===== config.mk =====
export PLATFORM = asap7
export DESIGN_NAME = uart_tx_burst_sequencer_flat
export DESIGN_NICKNAME = d
export VERILOG_FILES = /design/src/rtl/uart_tx_burst_sequencer_pkg.sv /design/src/rtl/uart_tx_burst_sequencer_if.sv /design/src/rtl/uart_tx_burst_sequencer_gap_timer.sv /design/src/rtl/uart_tx_burst_sequencer.sv /design/src/flat_wrapper.sv
export SDC_FILE = /design/constraint.sdc
export NUM_CORES = 1
export LEC_CHECK = 0
export ABC_AREA = 1
export BUFFER_PORTS_ARGS = -buffer_cell BUFx2_ASAP7_75t_R
export CAP_MARGIN = 0
export CORE_ASPECT_RATIO = 0.7
export CORE_MARGIN = 0.5
export CORE_UTILIZATION = 44
export CORNER = TC
export CTS_CLUSTER_DIAMETER = 40
export CTS_CLUSTER_SIZE = 24
export DETAILED_ROUTE_END_ITERATION = 8
export SYNTH_ARGS = -nofsm -noshare
export SYNTH_HDL_FRONTEND = slang
export SYNTH_SLANG_ARGS = --single-unit

===== constraint.sdc =====
# times in ps, capacitances in fF
create_clock -name system_clock -period 475 [get_ports system_clock]
set_input_delay 95 -clock system_clock [delete_from_list [all_inputs] [get_ports system_clock]]
set_output_delay 95 -clock system_clock [all_outputs]
set_load 0.5 [all_outputs]

===== src/rtl/uart_tx_burst_sequencer_pkg.sv =====
// Shared types and decode helpers for the UART TX burst sequencer.
package uart_seq_pkg;

    localparam int DELAY_MS_MAX = 200;

    typedef enum logic [2:0] {
        S_IDLE,
        S_SEND,
        S_WAIT_ACK,
        S_WAIT_DONE,
        S_GAP,
        S_DONE
    } seq_state_t;

    function automatic logic [8:0] decode_num_bytes(input logic [1:0] sel);
        logic [8:0] n;
        unique case (sel)
            2'b00: n = 9'd1;
            2'b01: n = 9'd10;
            2'b10: n = 9'd128;
            default: n = 9'd256;
        endcase
        return n;
    endfunction

    function automatic logic [7:0] decode_delay_ms(input logic [1:0] sel);
        logic [7:0] ms;
        unique case (sel)
            2'b00: ms = 8'd0;
            2'b01: ms = 8'd50;
            2'b10: ms = 8'd100;
            default: ms = 8'd200;
        endcase
        return ms;
    endfunction

endpackage


===== src/rtl/uart_tx_burst_sequencer_if.sv =====
// Byte handshake between the burst sequencer and the UART transmitter.
interface uart_tx_burst_sequencer_if #(
    parameter int DATA_W = 8
);
    logic              tx_start;
    logic [DATA_W-1:0] tx_data;
    logic              tx_busy;

    modport master (
        output tx_start,
        output tx_data,
        input  tx_busy
    );

    modport slave (
        input  tx_start,
        input  tx_data,
        output tx_busy
    );
endinterface


===== src/rtl/uart_tx_burst_sequencer_gap_timer.sv =====
// Loadable down-counter; expired while the count sits at zero.
module gap_timer #(
    parameter int W = 8
) (
    input  logic         clk,
    input  logic         rst,
    input  logic         load,
    input  logic [W-1:0] load_val,
    input  logic         en,
    output logic         expired
);
    logic [W-1:0] cnt_q;
    logic [W-1:0] cnt_d;

    always_comb begin
        cnt_d = cnt_q;
        if (load) begin
            cnt_d = load_val;
        end else if (en && (cnt_q != '0)) begin
            cnt_d = cnt_q - W'(1);
        end
    end

    always_ff @(posedge clk) begin
        if (rst) begin
            cnt_q <= '0;
        end else begin
            cnt_q <= cnt_d;
        end
    end

    assign expired = (cnt_q == '0);
endmodule


===== src/rtl/uart_tx_burst_sequencer.sv =====
// Drives bursts of incrementing bytes into the UART TX with a
// programmable inter-byte gap, reporting progress and completion.
module uart_tx_burst_sequencer
    import uart_seq_pkg::*;
#(
    parameter int TICKS_PER_MS = 100000,
    parameter int DATA_W       = 8
) (
    input  logic                      system_clock,
    input  logic                      cpu_rst,
    input  logic                      start_push,
    input  logic                      abort,
    input  logic [1:0]                num_bytes_to_send,
    input  logic [1:0]                delay,
    input  logic [DATA_W-1:0]         data_to_send,
    uart_tx_burst_sequencer_if.master tx,
    output logic                      busy,
    output logic                      done,
    output logic                      led_toggle,
    output logic [8:0]                byte_count
);
    localparam int GAP_W = $clog2(DELAY_MS_MAX * TICKS_PER_MS);

    seq_state_t        state_q, state_d;
    logic              start_prev_q;
    logic [8:0]        n_q, n_d;
    logic [GAP_W-1:0]  g_q, g_d;
    logic [DATA_W-1:0] base_q, base_d;
    logic [DATA_W-1:0] tx_data_q, tx_data_d;
    logic              busy_q, busy_d;
    logic              led_q, led_d;
    logic [8:0]        byte_count_q, byte_count_d;

    logic              start_req;
    logic              tx_start;
    logic              done_c;
    logic              gap_load;
    logic              gap_en;
    logic              gap_expired;
    logic [8:0]        next_count;
    logic [GAP_W-1:0]  gap_ticks;

    assign start_req  = start_push & ~start_prev_q;
    assign next_count = byte_count_q + 9'd1;
    assign gap_ticks  = GAP_W'(32'(decode_delay_ms(delay)) * TICKS_PER_MS);

    always_comb begin
        state_d      = state_q;
        n_d          = n_q;
        g_d          = g_q;
        base_d       = base_q;
        tx_data_d    = tx_data_q;
        busy_d       = busy_q;
        led_d        = led_q;
        byte_count_d = byte_count_q;
        tx_start     = 1'b0;
        done_c       = 1'b0;
        gap_load     = 1'b0;
        gap_en       = 1'b0;

        // Abort wins over every transition and suppresses all strobes.
        if ((state_q != S_IDLE) && abort) begin
            state_d = S_IDLE;
            busy_d  = 1'b0;
        end else begin
            unique case (state_q)
                S_IDLE: begin
                    if (start_req) begin
                        n_d          = decode_num_bytes(num_bytes_to_send);
                        g_d          = gap_ticks;
                        base_d       = data_to_send;
                        tx_data_d    = data_to_send;
                        byte_count_d = '0;
                        busy_d       = 1'b1;
                        state_d      = S_SEND;
                    end
                end
                S_SEND: begin
                    if (!tx.tx_busy) begin
                        tx_start = 1'b1;
                        state_d  = S_WAIT_ACK;
                    end
                end
                S_WAIT_ACK: begin
                    if (tx.tx_busy) begin
                        state_d = S_WAIT_DONE;
                    end
                end
                S_WAIT_DONE: begin
                    if (!tx.tx_busy) begin
                        byte_count_d = next_count;
                        if (next_count == n_q) begin
                            state_d = S_DONE;
                        end else begin
                            tx_data_d = base_q + DATA_W'(next_count);
                            if (g_q == '0) begin
                                state_d = S_SEND;
                            end else begin
                                gap_load = 1'b1;
                                state_d  = S_GAP;
                            end
                        end
                    end
                end
                S_GAP: begin
                    gap_en = 1'b1;
                    if (gap_expired) begin
                        state_d = S_SEND;
                    end
                end
                S_DONE: begin
                    done_c  = 1'b1;
                    led_d   = ~led_q;
                    busy_d  = 1'b0;
                    state_d = S_IDLE;
                end
                default: begin
                    state_d = S_IDLE;
                end
            endcase
        end
    end

    always_ff @(posedge system_clock) begin
        if (cpu_rst) begin
            state_q      <= S_IDLE;
            start_prev_q <= 1'b0;
            n_q          <= '0;
            g_q          <= '0;
            base_q       <= '0;
            tx_data_q    <= '0;
            busy_q       <= 1'b0;
            led_q        <= 1'b0;
            byte_count_q <= '0;
        end else begin
            state_q      <= state_d;
            start_prev_q <= start_push;
            n_q          <= n_d;
            g_q          <= g_d;
            base_q       <= base_d;
            tx_data_q    <= tx_data_d;
            busy_q       <= busy_d;
            led_q        <= led_d;
            byte_count_q <= byte_count_d;
        end
    end

    gap_timer #(
        .W(GAP_W)
    ) u_gap_timer (
        .clk      (system_clock),
        .rst      (cpu_rst),
        .load     (gap_load),
        .load_val (g_q - GAP_W'(1)),
        .en       (gap_en),
        .expired  (gap_expired)
    );

    assign tx.tx_start = tx_start;
    assign tx.tx_data  = tx_data_q;
    assign busy        = busy_q;
    assign done        = done_c;
    assign led_toggle  = led_q;
    assign byte_count  = byte_count_q;
endmodule


===== src/flat_wrapper.sv =====
// flat-port wrapper written by rule: the top's interface ports become plain ports
module uart_tx_burst_sequencer_flat import uart_seq_pkg::*;
#(
    parameter int TICKS_PER_MS = 100000,
    parameter int DATA_W       = 8
)
  (system_clock, cpu_rst, start_push, abort, num_bytes_to_send, delay, data_to_send, busy, done, led_toggle, byte_count, tx_tx_start, tx_tx_data, tx_tx_busy);
  uart_tx_burst_sequencer_if #(.DATA_W(DATA_W)) tx_i ();
  input  logic system_clock;
  input  logic cpu_rst;
  input  logic start_push;
  input  logic abort;
  input  logic [1:0] num_bytes_to_send;
  input  logic [1:0] delay;
  input  logic [DATA_W-1:0] data_to_send;
  output logic busy;
  output logic done;
  output logic led_toggle;
  output logic [8:0] byte_count;
  output wire logic [$bits(tx_i.tx_start)-1:0] tx_tx_start;
  output wire logic [$bits(tx_i.tx_data)-1:0] tx_tx_data;
  input wire logic [$bits(tx_i.tx_busy)-1:0] tx_tx_busy;
  assign tx_tx_start = tx_i.tx_start;
  assign tx_tx_data = tx_i.tx_data;
  assign tx_i.tx_busy = tx_tx_busy;
  uart_tx_burst_sequencer #(.TICKS_PER_MS(TICKS_PER_MS), .DATA_W(DATA_W)) u_core (.system_clock(system_clock), .cpu_rst(cpu_rst), .start_push(start_push), .abort(abort), .num_bytes_to_send(num_bytes_to_send), .delay(delay), .data_to_send(data_to_send), .tx(tx_i), .busy(busy), .done(done), .led_toggle(led_toggle), .byte_count(byte_count));
endmodule

# Word-level counts from Yosys, hierarchy flattened
# Index checks and enable logic that the tools add are counted.
# Widths: inputs -> output; s select.
op_classes:
  addsub: 4
  multipliers: 1
  eq_ne: 16
  muxes: 33
  bitwise: 4
  n_reduce_logical: 19
ops:
  columns: ["operator", "n"]
  rows:
  - ["$logic_not 25->1", 2]
  - ["$mux 25", 2]
  - ["$sub 25x1->25 const B", 2]
  - ["$pmux 9 s3", 1]
  - ["$reduce_bool 25->1", 1]
  - ["$mux 8", 3]
  - ["$pmux 8 s3", 1]
  - ["$mux 3", 7]
  - ["$mul 8x12->20 const B", 1]
  - ["$mux 9", 2]
  - ["$pmux 9 s2", 1]
  - ["$pmux 8 s2", 1]
  - ["$pmux 3 s5", 1]
  - ["$mux 1", 13]
  - ["$reduce_and 5->1", 2]
  - ["$add 9x1->9 const B", 1]
  - ["$eq 9x9->1", 1]
  - ["$add 8x8->8", 1]
  - ["$ne 2x2->1 const B", 4]
  - ["$eq 3x2->1 const B", 2]
  - ["$eq 3x3->1 const B", 2]
  - ["$reduce_bool 2->1", 3]
  - ["$eq 2x1->1 const B", 2]
  - ["$eq 2x2->1 const B", 2]
  - ["other kinds (13)", 19]
word_totals:
  reg_bits: 85

# Logic depth before layout (Yosys ltp)
# Gate-level depths: netlist of run 1.
depth:
  word_depth: 7
  ltp_mapped: 14

# By module
# A second synthesis of run 1 with hierarchy kept.
unflattened:
  hier_cells: 618
  hier_area_um2: 71.923
by_module_without_submodules:
  columns: ["module", "instances", "cells_per_inst", "area_per_inst_um2"]
  rows:
  - ["uart_tx_burst_sequencer", 1, 342, 40.401]
  - ["gap_timer", 1, 276, 31.522]

# Worst setup path before layout of run 1
# OpenSTA, ideal clock, no wires.
synth_path:
  path_type: "reg-to-reg"
  start: "reg u_core.byte_count_q[1] (netlist: u_core.byte_count[1])"
  end: "reg u_core.tx_data_q[5] (netlist: u_core.tx.tx_data[5])"
  setup_time_ps: 17.4
  arrival_time_ps: 349.5
  required_time_ps: 457.6
  slack_ps: 108.1
  path_stages_with_launch: 13
  path_buffers: 1
  synth_period_minus_slack_ps: 366.9
  path_cell_list: "DFFHQNx1 NOR2x2 NAND2x1 NOR3x1 NAND2x1 OAI21x1 AOI21x1 NOR2x1 NAND2x1 OAI21x1 BUFx6f AOI21x1 OA21x2"
synth_between:
  elab_chain_len: 5
synth_lines:
  columns: ["element", "line", "rtl"]
  rows:
  - ["start, declared", "uart_tx_burst_sequencer.sv:32", "logic [8:0] byte_count_q, byte_count_d;"]
  - ["start signal, assigned", "uart_tx_burst_sequencer.sv:144", "byte_count_q <= byte_count_d;"]
  - ["$add 9x1->9 (*)", "uart_tx_burst_sequencer.sv:44", "assign next_count = byte_count_q + 9'd1;"]
  - ["$add 8x8->8", "uart_tx_burst_sequencer.sv:95", "tx_data_d = base_q + DATA_W'(next_count);"]
  - ["$mux 8", "uart_tx_burst_sequencer.sv:92", "if (next_count == n_q) begin"]
  - ["$mux 8", "uart_tx_burst_sequencer.sv:90", "if (!tx.tx_busy) begin"]
  - ["$pmux 8 s2", "uart_tx_burst_sequencer.sv:66", "unique case (state_q)"]
  - ["end signal, assigned", "uart_tx_burst_sequencer.sv:141", "tx_data_q <= tx_data_d;"]
  - ["end, declared", "uart_tx_burst_sequencer.sv:29", "logic [DATA_W-1:0] tx_data_q, tx_data_d;"]
# Mark *: on every way between the ends. The rest lies on a longest branch, timed or not. The select of a mux whose other input is x is not followed.
# A chain may end at the register's enable or synchronous reset.

# Worst setup path in the final report of run 1
layout_path:
  start: "reg u_core.byte_count_q[1] (netlist: u_core.byte_count[1])"
  end: "reg u_core.u_gap_timer.cnt_q[12]"
layout_between:
  elab_chain_len: 7
layout_lines:
  columns: ["element", "line", "rtl"]
  rows:
  - ["$add 9x1->9 (*)", "uart_tx_burst_sequencer.sv:44", null]
  - ["$eq 9x9->1 (*)", "uart_tx_burst_sequencer.sv:92", null]
  - ["$mux 1 (*)", "uart_tx_burst_sequencer.sv:92", null]
  - ["$mux 1 (*)", "uart_tx_burst_sequencer.sv:90", null]
  - ["$mux 1 (*)", "uart_tx_burst_sequencer.sv:66", null]
  - ["$mux 1 (*)", "uart_tx_burst_sequencer.sv:62", "if ((state_q != S_IDLE) && abort) begin"]
  - ["$mux 25 or $reduce_bool 2->1 (tied branches)", null, null]
  - ["end signal, assigned", "uart_tx_burst_sequencer_gap_timer.sv:28", "cnt_q <= cnt_d;"]
  - ["end, declared", "uart_tx_burst_sequencer_gap_timer.sv:12", "logic [W-1:0] cnt_q;"]
# Mark *: on every way between the ends. The rest lies on a longest branch, timed or not.

==> results.md, run 1 <==
- The type of the tightest min-delay check is register to register.
- The clock tree from TritonCTS is done.
- The routability congestion estimate from global placement is between 0.5 and 0.6.
- Each instance of the synthesized netlist takes up on average 0.122 um2.
- The summed negative setup slack over all endpoints is 0 ps.
- Clock-pin slew was measured on the worst setup and hold paths at around 21 ps.
- Wires add up to between 1000 and 1500 um.
- The pre-antenna-repair detailed-routing pass consisted of 3 iterations.
- The first-pass GRT wire length is about 1900 um.
- The end-of-flow core utilization is approximately half.
- Once the floorplan was initialized, standard cells occupied roughly 45% of the core.
- In this run the power density over the cells is between 10000 and 15000 nW/um2.
- Dividing the detail-routed wire length by the instance count gives around 1.8 um.
- The biggest fanout along the worst timing path is 22.
- Summing the sequential cell areas from Yosys gives approximately 30% of the chip area.
- The synthesized netlist devotes between 20% and 30% of its cell area to compound gates.
- Synthesis handed over a netlist of 523 instances.
- For the final database, setup skew stands at 4.07 ps.
- The via count of the first global-routing pass is between 4000 and 5000.
- The initialized floorplan defines 37 standard-cell rows.
- The number of buffers and inverters on the critical path is 2.
- Global routing finished with a remaining overflow of 0.
- The area of the mapped netlist is between 60 and 70 um2.
- Synthesis produced a netlist with a net count of around 540.
- Setup repair after global routing left no endpoint under its margin.
- The stage delay of the slowest cell on the critical path is 77 ps.
- The die covers about 170 um2.
- The die outline width is roughly 15 um.
- In this run the post-CTS setup repair buffer count came out at 0.
- By instance count, the leading cell after synthesis is INVx1.
- After detailed routing, the number of vias per cell comes to between 6 and 7.
- At the end of the flow, the number of nets in the layout was 578.
- The TritonCTS sink count is 66.
- The violation count after the first detailed-route iteration is 60.
- The kind of end point of the critical path is a register.
- For this run, asynchronously set or reset flops after synthesis account for 0%.
- Global routing used 8.72% of the available tracks across all layers.
- The final critical-path share of the clock period is approximately 92%.
- STA puts the critical path data required time at between 500 and 600 ps.
- Hold repair after CTS inserted 0 buffers.
- After Yosys synthesis, full adders, half adders and majority gates account for 1.28% of the synthesized area.
- The synthesized netlist contains 38 unique library cells.
- The post-detailed-placement half-perimeter wirelength is 874 um.
- The critical path launch point type is a register.
- The clock passes through at most 2 buffers.
- The number of diodes is 0.
- Among cell families on the critical path, the largest total delay comes from simple AND/OR/NAND/NOR gates.
- The category of the critical setup timing path is register to register.
- The core region area is approximately 140 um2.
- In this design, the critical path's most frequently occurring cell is AOI21x1.
- The count of buffers inserted at the top-level ports is 37.
- The worst pin sits at a relative slew slack of about two fifths.
- The post-route netlist has between 20 and 30% of its cells at a drive strength greater than 1.
- The run finished with clean final reports.
- The reported leakage power is around 64 nW.
- The clock insertion delay at the later pin of the skew report is ~64 ps.
- The number of buffers added by the clock tree synthesis step is 9.
- In the post-synthesis netlist, the biggest area contributors are DFFHQNx1, NAND2x1, AOI21x1.
- The layout-stage area growth over the synthesis result is 8.14%.
- By area, the combinational part of the netlist is dominated by simple AND/OR/NAND/NOR gates.
- The flip-flop and latch count after synthesis is between 60 and 70.
- The worst supply voltage drop on vdd is roughly 4 mV.
- Sorting the synthesized cells by how often they occur yields INVx1, DFFHQNx1, NAND2x1.
- The simple-gate share of the synthesized area is 26.7%.
- The number of I/O pins is 38.
- The clock period minus worst slack is between 400 and 500 ps.
- For this run, the top clock speed supported by timing is approximately 2.3 GHz.
- The height of the die is between 10 and 15 um.
- The final number of setup-violating endpoints is 0.
- The number of antenna-violating nets in the routed design is 0.
- The library cell with the largest summed area after synthesis is DFFHQNx1.
- The xor and xnor fraction of the mapped netlist area is between 7 and 8%.
- Clock tree synthesis selected as its root buffer the cell BUFx4.
- The critical path goes through NOR2x2, NAND2x1, NOR3x1, NAND2x1, OAI21x1, AOI21x1, NOR2x1, AOI21x1, NOR2x1, BUFx3, INVx1, OAI21x1, AOI21x1.
- The pin count of the biggest net entering global routing is 28.
- The number of hold violations in the final report is 0.
- The H-tree generated during clock tree synthesis spans 3 levels.
- The via count of the routed design is roughly 4300.
- The area share of the largest cell type after synthesis is between 30 and 40%.
- Across the run, the number of max-cap violations was 0.
- The most used flip-flop cell after synthesis is DFFHQNx1.
- The pin slew with the least headroom to its limit is 196 ps.
- The number of gates resized after CTS is 0.
- The slowest library cell on the worst path is DFFHQNx1.
- Data on the critical path arrives at its endpoint at between 400 and 500 ps.
- The remaining design rule violation count is 0.
- The final max-slew violation count came to 0.
- For this run, the number of Yosys warnings is 1.
[placed cells by master, fill, tap and decap left out, types with 3 or more instances in the layout]
| cell type | n |
|---|---|
| AOI211x1 | 4 |
| AO22x1 | 6 |
| OAI21x1 | 21 |
| OR3x1 | 8 |
| BUFx4f | 3 |
| NAND3x1 | 7 |
| OA21x2 | 26 |
| BUFx2 | 39 |
| BUFx4 | 9 |
| AOI21x1 | 40 |
| AND3x1 | 15 |
| NAND2x2 | 3 |
| AND4x1 | 3 |
| OR2x2 | 3 |
| OA211x2 | 7 |
| AND2x2 | 30 |
| NOR2x1 | 49 |
| BUFx3 | 9 |
| FAx1 | 4 |
| XOR2x2 | 20 |
| DFFHQNx1 | 66 |
| AOI221x1 | 3 |
| AO21x1 | 37 |
| NAND2x1 | 55 |
| XNOR2x2 | 8 |
| INVx1 | 70 |
| AO32x1 | 3 |
[worst register-to-register path, stage by stage, from the launching register on]
cell and delay, ps:
DFFHQNx1 77, NOR2x2 31, NAND2x1 28, NOR3x1 23, NAND2x1 41, OAI21x1 22, AOI21x1 16, NOR2x1 18
AOI21x1 43, NOR2x1 22, BUFx3 43, INVx1 31, OAI21x1 17, AOI21x1 13
[flip-flops by register name (all words and copies together), names as in the netlist]
register                  flops
u_core.led_toggle             1
u_core.tx.tx_data             8
u_core.g_q                    6
u_core.state_q                3
u_core.busy                   1
u_core.n_q                    4
u_core.u_gap_timer.cnt_q     25
u_core.byte_count             9
u_core.base_q                 8
u_core.start_prev_q           1
[report_power, final]
part	leakage [nW]	switching [mW]	internal, mW
registers	14.6	0.0337	0.224
clock network	2.23	0.0594	0.0670
logic	46.8	0.283	0.263
[per-stage QoR]
| step | power, mW | std cells | hold WS [ps] | worst slack (ps) | cell area, um2 |
|---|---|---|---|---|---|
| 3_3_place_gp | 0.809 | 620 | 53.3 | 49.0 | 67.4 |
| 5_1_grt | 0.968 | 636 | 49.6 | 16.4 | 69.2 |
| 4_1_cts | 0.934 | 636 | 51.7 | 36.7 | 69.2 |
| 2_1_floorplan | 0.764 | 523 | 51.4 | 108 | 64.0 |
| 3_5_place_dp | 0.811 | 620 | 53.6 | 38.1 | 67.4 |
| 6_report | 0.931 | 636 | 53.2 | 37.4 | 69.2 |
[logic make-up after synthesis]
| kind of cell | Yosys count |
|---|---|
| flops | 66 |
| xor+xnor | 28 |
| compound gates | 150 |
| fa+ha+maj | 4 |
| buf+inv | 95 |
| simple gates | 180 |
[path summary, 6_finish.rpt]
check	from	end	slack [ps]	depth (start not counted)
max	u_core.byte_count[1]	u_core.u_gap_timer.cnt_q[12]	37	13
min	u_core.tx.tx_data[6]	u_core.tx.tx_data[6]	53	1
max reg2reg	u_core.byte_count[1]	u_core.u_gap_timer.cnt_q[12]	37	13
min reg2reg	u_core.tx.tx_data[6]	u_core.tx.tx_data[6]	53	1
[layout make-up]
type | instances | area [um2]
Tap cell | 74 | 2.16
Multi-Input combinational cell | 362 | 39.2
Timing Repair Buffer | 46 | 3.48
Sequential cell | 66 | 19.2
Clock buffer | 16 | 1.82
Fill cell | 760 | 74.3
Inverter | 72 | 3.27
[routing by layer]
metal	wire length, um	GRT usage (%)
M7	0	0
M3	496	15.0
M4	78	2.96
M6	0	0
M5	22	2.37
M2	559	22.5
Power figures use the tool's default switching activity.
==> run 2: changes to the inputs <==
--- a/config.mk
+++ b/config.mk
@@ -9,12 +9,12 @@
 export BUFFER_PORTS_ARGS = -buffer_cell BUFx2_ASAP7_75t_R
 export CAP_MARGIN = 0
 export CORE_ASPECT_RATIO = 0.7
-export CORE_MARGIN = 0.5
 export CORE_UTILIZATION = 44
 export CORNER = TC
 export CTS_CLUSTER_DIAMETER = 40
 export CTS_CLUSTER_SIZE = 24
 export DETAILED_ROUTE_END_ITERATION = 8
+export MAX_ROUTING_LAYER = M5
 export SYNTH_ARGS = -nofsm -noshare
 export SYNTH_HDL_FRONTEND = slang
 export SYNTH_SLANG_ARGS = --single-unit
==> run 2 against run 1 <==
Net effect: die area grew 16%; critical path depth is the same; register-to-register slack better by 4 ps; via count is 1.5% lower; global-route usage up 1.3 points; critical endpoint unchanged; largest cell class unchanged.
==> results.md, run 2 (same netlist as run 1, synthesis figures left out) <==
- The number of gates resized after CTS came to 0 (unchanged).
- The number of buffers added by the clock tree synthesis step came to 9 (unchanged).
- The pin count of the biggest net entering global routing was 28 (unchanged).
- The cell at the root of the clock tree is BUFx4.
- The flow ran to the end, and the final reports show no timing, DRC or antenna violations.
- The number of antenna-violating nets in the routed design is 0 (unchanged).
- The summed negative setup slack over all endpoints is 0 ps (unchanged).
- The number of I/O pins is 38 (unchanged).
- The final critical-path share of the clock period is 91.2% (-0.90 points).
- The count of nets after finishing is 578 (unchanged).
- The number of hold violations in the final report is 0 (unchanged).
- The arrival time reported for the critical path endpoint is 482 ps (-5 ps).
- The remaining design rule violation count is 0 (unchanged).
- The routability congestion estimate from global placement is 0.608 (+8.3%).
- The via count of the first global-routing pass was 4073 (+1.6%).
- The pin slew with the least headroom to its limit is 205 ps (+9.45 ps).
- The post-detailed-placement cell area is 67.4 um2 (unchanged).
- The flip-flop count of the largest register, all copies and words added was 25 (unchanged).
- The most frequent standard cell in the layout excluding fill and tap cells is INVx1.
- The cts-stage hold buffer count is 0 (unchanged).
- TritonCTS built the clock tree.
- On the critical path, the stage with the largest delay is an instance of DFFHQNx1.
- From synthesis to final layout, the design area changed by 7.79%.
- The library cells used most frequently in the layout, excluding fill and tap cells, are INVx1, DFFHQNx1, NAND2x1.
- The worst relative slew slack came to 35.9% (-3.0 points).
- The share of layout cells above drive strength 1 came to 29.7% (unchanged).
- Counting flops per register, the top entry is u_core.u_gap_timer.cnt_q.
- The reported leakage power came to 63.3 nW (-0.64%).
- The number of cells on the worst hold path is 1 (unchanged).
- The number of cells on the critical path is 13 (unchanged).
- The first-pass GRT wire length was 1960 um (+2.9%).
- The number of diodes is 0 (unchanged).
- The die outline width came to 16.4 um (+6.5%).
- The routed length per placed instance is 1.87 um (+2.9%).
- The final number of setup-violating endpoints came to 0 (unchanged).
- The clock period minus worst slack is 433 ps (-4.30 ps).
- The via count of the routed design is 4261 (-1.5%).
- The critical path buffer and inverter count is 2 (unchanged).
- The core region area came to 143 um2 (unchanged).
- The initial core utilization came to 44.6% (unchanged).
- The most used cell along the critical path is AOI21x1.
- The gate family responsible for the most delay along the worst path is simple AND/OR/NAND/NOR gates.
- The number of buffers inserted by post-CTS setup repair was 0 (unchanged).
- The number of max-capacitance violations reported was 0 (unchanged).
- The TritonCTS sink count is 66 (unchanged).
- The worst supply voltage drop on vdd is 4.36 mV (+12%).
- The H-tree depth was 3 (unchanged).
- The via density per instance is 6.70 (-1.5%).
- Traced cell by cell, the critical path runs through NOR2x2, NAND2x1, NOR3x1, NAND2x1, OAI21x1, AOI21x1, NOR2x1, AOI21x1, NOR2x1, BUFx3, INVx1, OAI21x1, AOI21x1.
- The biggest fanout along the worst timing path is 22 (unchanged).
- The all-layer global routing usage is 10.0% (+1.3 points).
- The worst hold path belongs to the class register to register.
- The global route total overflow is 0 (unchanged).
- The data required time of the critical path is 524 ps (about the same).
- The total routed wirelength is 1190 um (+2.9%).
- The final max-slew violation count is 0 (unchanged).
- The peak clock frequency supported by timing was 2.31 GHz (+0.99%).
- The register clock-pin slew on the reported worst setup and hold paths is 22 ps (about the same).
- The worst-case clock skew is 4.06 ps (-0.00725 ps).
- The height of the die came to 12.1 um (+9.0%).
- The final cell count without fillers is 636 (unchanged).
- The power per cell area is 13300 nW/um2 (-1.2%).
- The clock insertion delay at the later pin of the skew report was 64 ps (about the same).
- The worst-case clock buffer depth is 2 (unchanged).
- The cell count of the worst reg-to-reg path is 13 (unchanged).
- The kind of end point of the critical path is a register.
- The stage delay of the slowest cell on the critical path is 77 ps (about the same).
- The total die area is 198 um2 (+16%).
- The number of instances in the placed design came to 620 (unchanged).
- The violation count after the first detailed-route iteration was 61 (+1.7%).
- The post-detailed-placement half-perimeter wirelength came to 890 um (+1.8%).
- The standard-cell row count is 37 (unchanged).
- The critical path is of the register to register type.
- The count of buffers inserted at the top-level ports is 37 (unchanged).
- Setup repair after global routing left no endpoint under its margin.
- The total design power is 917 uW (-1.5%).
- The first-pass iteration count of the detailed router is 2 (-1).
- The post-route cell area is 69.0 um2 (-0.32%).
- STA classifies the critical path startpoint as a register.
- The fill cell instance count of the final layout is 778 (+2.4%).
==> run 2: changes by cell type in the layout (fill, tap and decap cells not counted), sizes merged <==
cell and delta:
BUF -1, INV +1
==> run 2: metal layers <==
layer,up-vias,wire length (um),global-route usage (%)
M5,0,25,1.82
M1,1760,-,-
M7,-,0,-
M3,170,518,13.0
M4,31,79,2.94
M6,0,0,-
M2,2300,566,20.4
==> run 2: report_power, final <==
group          total, mW  switching [mW]  internal [mW]
sequential         0.258          0.0337          0.224
combinational      0.545           0.282          0.263
clock              0.114          0.0594         0.0541
==> run 2: final timing paths <==
kind,from,endpoint,slack (ps)
worst min-delay path,u_core.tx.tx_data[6],u_core.tx.tx_data[6],53
worst max-delay path,u_core.byte_count[1],u_core.u_gap_timer.cnt_q[12],42
worst min register to register,u_core.tx.tx_data[6],u_core.tx.tx_data[6],53
worst max register to register,u_core.byte_count[1],u_core.u_gap_timer.cnt_q[12],42
==> run 2: layout make-up <==
class,instances,area [um2],share of cell area (%)
multi-input combinational,362,39.2,56.8
sequential,66,19.2,27.9
timing repair buffer,46,3.48,5.05
inverter,72,3.27,4.74
tap,74,2.16,3.13
clock buffer,15,1.53,2.22
clock inverter,1,0.0729,0.106
==> run 2: worst reg2reg max path, delay by kind of cell (launching register included) <==
family | cells | stage delay, ps
flops | 1 | 77
compound gates | 5 | 110
buf+inv | 2 | 71
simple gates | 6 | 161
==> run 2: through the flow <==
step	utilization, %	worst slack, ps	hold WS, ps
6_report	48.1	41.7	53.0
5_1_grt	48.1	26.1	49.3
4_1_cts	48.1	39.9	50.4
3_5_place_dp	46.9	41.9	53.7
3_3_place_gp	46.9	48.8	53.2
2_1_floorplan	-	108	51.4
==> run 3: changes to the inputs <==
==> constraint.sdc (replaced) <==
# times in ps, capacitances in fF
create_clock -name system_clock -period 518 [get_ports system_clock]
set_input_delay 103.6 -clock system_clock [delete_from_list [all_inputs] [get_ports system_clock]]
set_output_delay 103.6 -clock system_clock [all_outputs]
set_load 0.5 [all_outputs]
==> run 3 against run 2 <==
Net effect: clock skew grew 0.31 ps; die area is the same; first-iteration DRC count grew 61%; total power shrank 6.4%; non-clock buffer count shrank 3; clock power grew 6%; sequential share of layout area is essentially flat; wire length grew 0.59%; combinational power shrank 8.3%; global-route usage grew 0.057 points; sequential cell count is the same; count of clock-buffer cells in the layout is the same.
==> results.md, run 3 (same netlist as run 1, synthesis figures left out) <==
- The worst supply voltage drop on vdd is 2.81 mV (-36%).
- The final critical-path share of the clock period is 93.1% (+1.8 points).
- The via count of the routed design came to 4347 (+2.0%).
- The H-tree depth is 3 (unchanged).
- The number of max-capacitance violations reported is 0 (unchanged).
- The start of the worst register-to-register path is u_core.byte_count[0].
- The clock tree from TritonCTS is done.
- The biggest fanout along the worst timing path is 22 (unchanged).
- The register containing the most flip-flops in the final layout is u_core.u_gap_timer.cnt_q.
- CTS placed an instance of BUFx4 at the clock tree root.
- The global route total overflow is 0 (unchanged).
- The number of buffers added by the clock tree synthesis step is 9 (unchanged).
- The proportion of power drawn by combinational gates is 58.3% (-1.2 points).
- STA classifies the critical path endpoint as a register.
- The smallest hold slack is 54.0 ps (+1.07 ps).
- The all-layer global routing usage came to 10.1% (+0.057 points).
- The net switching fraction of the power is 40.2% (-0.65 points).
- The internal power summed over all cells was 513 uW (-5.3%).
- The cell count of the worst reg-to-reg path is 13 (unchanged).
- The standard-cell row count was 37 (unchanged).
- The violation count after the first detailed-route iteration is 98 (+61%).
- The number of diodes is 0 (unchanged).
- Leaving out fill and tap cells, the most frequent cells in the layout are INVx1, DFFHQNx1, NAND2x1.
- The worst-case clock buffer depth is 2 (unchanged).
- Setup repair after global routing left no endpoint under its margin.
- The core region area is 143 um2 (unchanged).
- The number of I/O pins is 38 (unchanged).
- The via density per instance was 6.88 (+2.7%).
- The TritonCTS sink count is 66 (unchanged).
- The clock insertion delay at the later pin of the skew report is 64 ps (about the same).
- The clock period minus worst slack came to 482 ps (+48.7 ps).
- The flip-flop count of the largest register, all copies and words added is 25 (unchanged).
- The most numerous cell type found on the critical path is AOI21x1.
- The most frequent standard cell in the layout excluding fill and tap cells is INVx1.
- The total die area came to 198 um2 (unchanged).
- The first-pass GRT wire length was 1970 um (+0.10%).
- The count of buffers inserted at the top-level ports is 37 (unchanged).
- The summed negative setup slack over all endpoints was 0 ps (unchanged).
- The routability congestion estimate from global placement is 0.604 (-0.69%).
- The first-pass iteration count of the detailed router is 2 (unchanged).
- The number of antenna-violating nets in the routed design came to 0 (unchanged).
- The count of nets after finishing is 575 (-0.52%).
- The layout-stage area growth over the synthesis result is 7.93%.
- The pin count of the biggest net entering global routing is 28 (unchanged).
- The endpoint of the worst hold path is u_core.tx.tx_data[6].
- The routed length per placed instance was 1.89 um (+1.2%).
- Broken down by cell family, the worst path's largest delay share belongs to simple AND/OR/NAND/NOR gates.
- The initial core utilization came to 44.6% (unchanged).
- The least setup slack across all paths after layout is 36.0 ps (-5.67 ps).
- The end of the worst register-to-register path is u_core.u_gap_timer.cnt_q[12].
- The number of cells on the worst hold path came to 1 (unchanged).
- The reported leakage power is 63.5 nW (+0.28%).
- The switching power summed over all nets is 345 uW (-7.9%).
- The height of the die is 12.1 um (unchanged).
- The number of gates resized after CTS is 0 (unchanged).
- The die outline width is 16.4 um (unchanged).
- The slowest stage of the critical path is the DFFHQNx1 cell.
- The setup slack of the worst register-to-register path came to 36 ps (-6 ps).
- The relative contribution of sequential cells to total power is 27.6% (-0.6 points).
- The category of the critical setup timing path is register to register.
- The number of hold violations in the final report is 0 (unchanged).
- The data required time of the critical path is 567 ps (+43 ps).
- The register clock-pin slew on the reported worst setup and hold paths is 23 ps (about the same).
- The worst relative slew slack came to 33.7% (-2.1 points).
- The peak clock frequency supported by timing is 2.07 GHz (-10%).
- The remaining design rule violation count was 0 (unchanged).
- The stage delay of the slowest cell on the critical path is 90 ps (+13 ps).
- The critical path buffer and inverter count is 2 (unchanged).
- The number of buffers inserted by post-CTS setup repair is 0 (unchanged).
- The post-detailed-placement half-perimeter wirelength is 901 um (+1.2%).
- The share of layout cells above drive strength 1 was 29.2% (-0.50 points).
- The hold path startpoint is u_core.tx.tx_data[6].
- The final max-slew violation count is 0 (unchanged).
- The critical path launch point type is a register.
- In this run the worst hold path is classified as register to register.
- The arrival time reported for the critical path endpoint is 531 ps (+49 ps).
- The worst-case clock skew came to 4.37 ps (+0.308 ps).
- The final number of setup-violating endpoints is 0 (unchanged).
- The clock network power share was 14.1% (+1.7 points).
- The cts-stage hold buffer count is 0 (unchanged).
- The pin slew with the least headroom to its limit was 212 ps (+6.76 ps).
- The signal on the critical path passes through NOR2x2, NAND2x1, NOR3x1, NAND2x1, OAI21x1, AOI21x1, NOR2x1, AOI21x1, NOR2x1, BUFx3, INVx1, OAI21x1, AOI21x1.
- The power per cell area was 12400 nW/um2 (-6.5%).
- The run finished with clean final reports.
- The total routed wirelength is 1200 um (+0.59%).
- The worst slack after detailed placement was 47.8 ps (+5.92 ps).
- The via count of the first global-routing pass is 4087 (+0.34%).
-- run 3: how the worst max path moves through the flow --
stage	startpoint	endpoint	slack (ps)	cells past startpoint
after floorplan	u_core.byte_count[1]	u_core.tx.tx_data[5]	151	12
final	u_core.byte_count[0]	u_core.u_gap_timer.cnt_q[12]	36	13
after global placement	u_core.byte_count[0]	u_core.u_gap_timer.cnt_q[12]	55	13
after global routing	u_core.byte_count[0]	u_core.u_gap_timer.cnt_q[12]	17	13
after detailed placement	u_core.byte_count[0]	u_core.u_gap_timer.cnt_q[12]	48	13
after CTS	u_core.byte_count[0]	u_core.u_gap_timer.cnt_q[12]	44	13
-- run 3: layout make-up --
class	count	area, um2
clock buffers	15	1.90
repair buffers	43	3.28
flip-flops and latches	66	19.2
multi-input cells	362	39.2
well taps	74	2.16
fillers	736	74.4
inverters	72	3.27
-- run 3: metal layers --
metal | track usage [%] | routed length [um] | vias to the layer above
M7 | - | 0 | -
M6 | - | 0 | 0
M5 | 2.17 | 28 | 0
M4 | 2.44 | 68 | 31
M3 | 12.9 | 508 | 151
M2 | 20.9 | 591 | 2412
M1 | - | - | 1753
-- run 3: per-stage QoR --
step	instance area (um2)	util [%]	total power, mW	std cells
2_1_floorplan	64.0	-	0.701	523
3_3_place_gp	67.2	46.8	0.742	617
3_5_place_dp	67.2	46.8	0.744	617
4_1_cts	69.1	48.1	0.862	632
5_1_grt	69.1	48.1	0.894	632
6_report	69.1	48.1	0.858	632
-- run 3: worst reg2reg max path, stage delays in order, from the launching register on --
cell and delay, ps:
DFFHQNx1 90, NOR2x2 41, NAND2x1 30, NOR3x1 22, NAND2x1 41, OAI21x1 23, AOI21x1 16, NOR2x1 19
AOI21x1 51, NOR2x1 23, BUFx3 41, INVx1 40, OAI21x1 17, AOI21x1 13
-- run 3: power by group through the flow --
stage / clock [mW] / sequential (mW) / combinational (mW)
6_report: 0.121 / 0.237 / 0.500
3_3_place_gp: 0 / 0.244 / 0.498
4_1_cts: 0.123 / 0.237 / 0.502
2_1_floorplan: 0 / 0.236 / 0.464
5_1_grt: 0.128 / 0.239 / 0.527
3_5_place_dp: 0 / 0.244 / 0.500
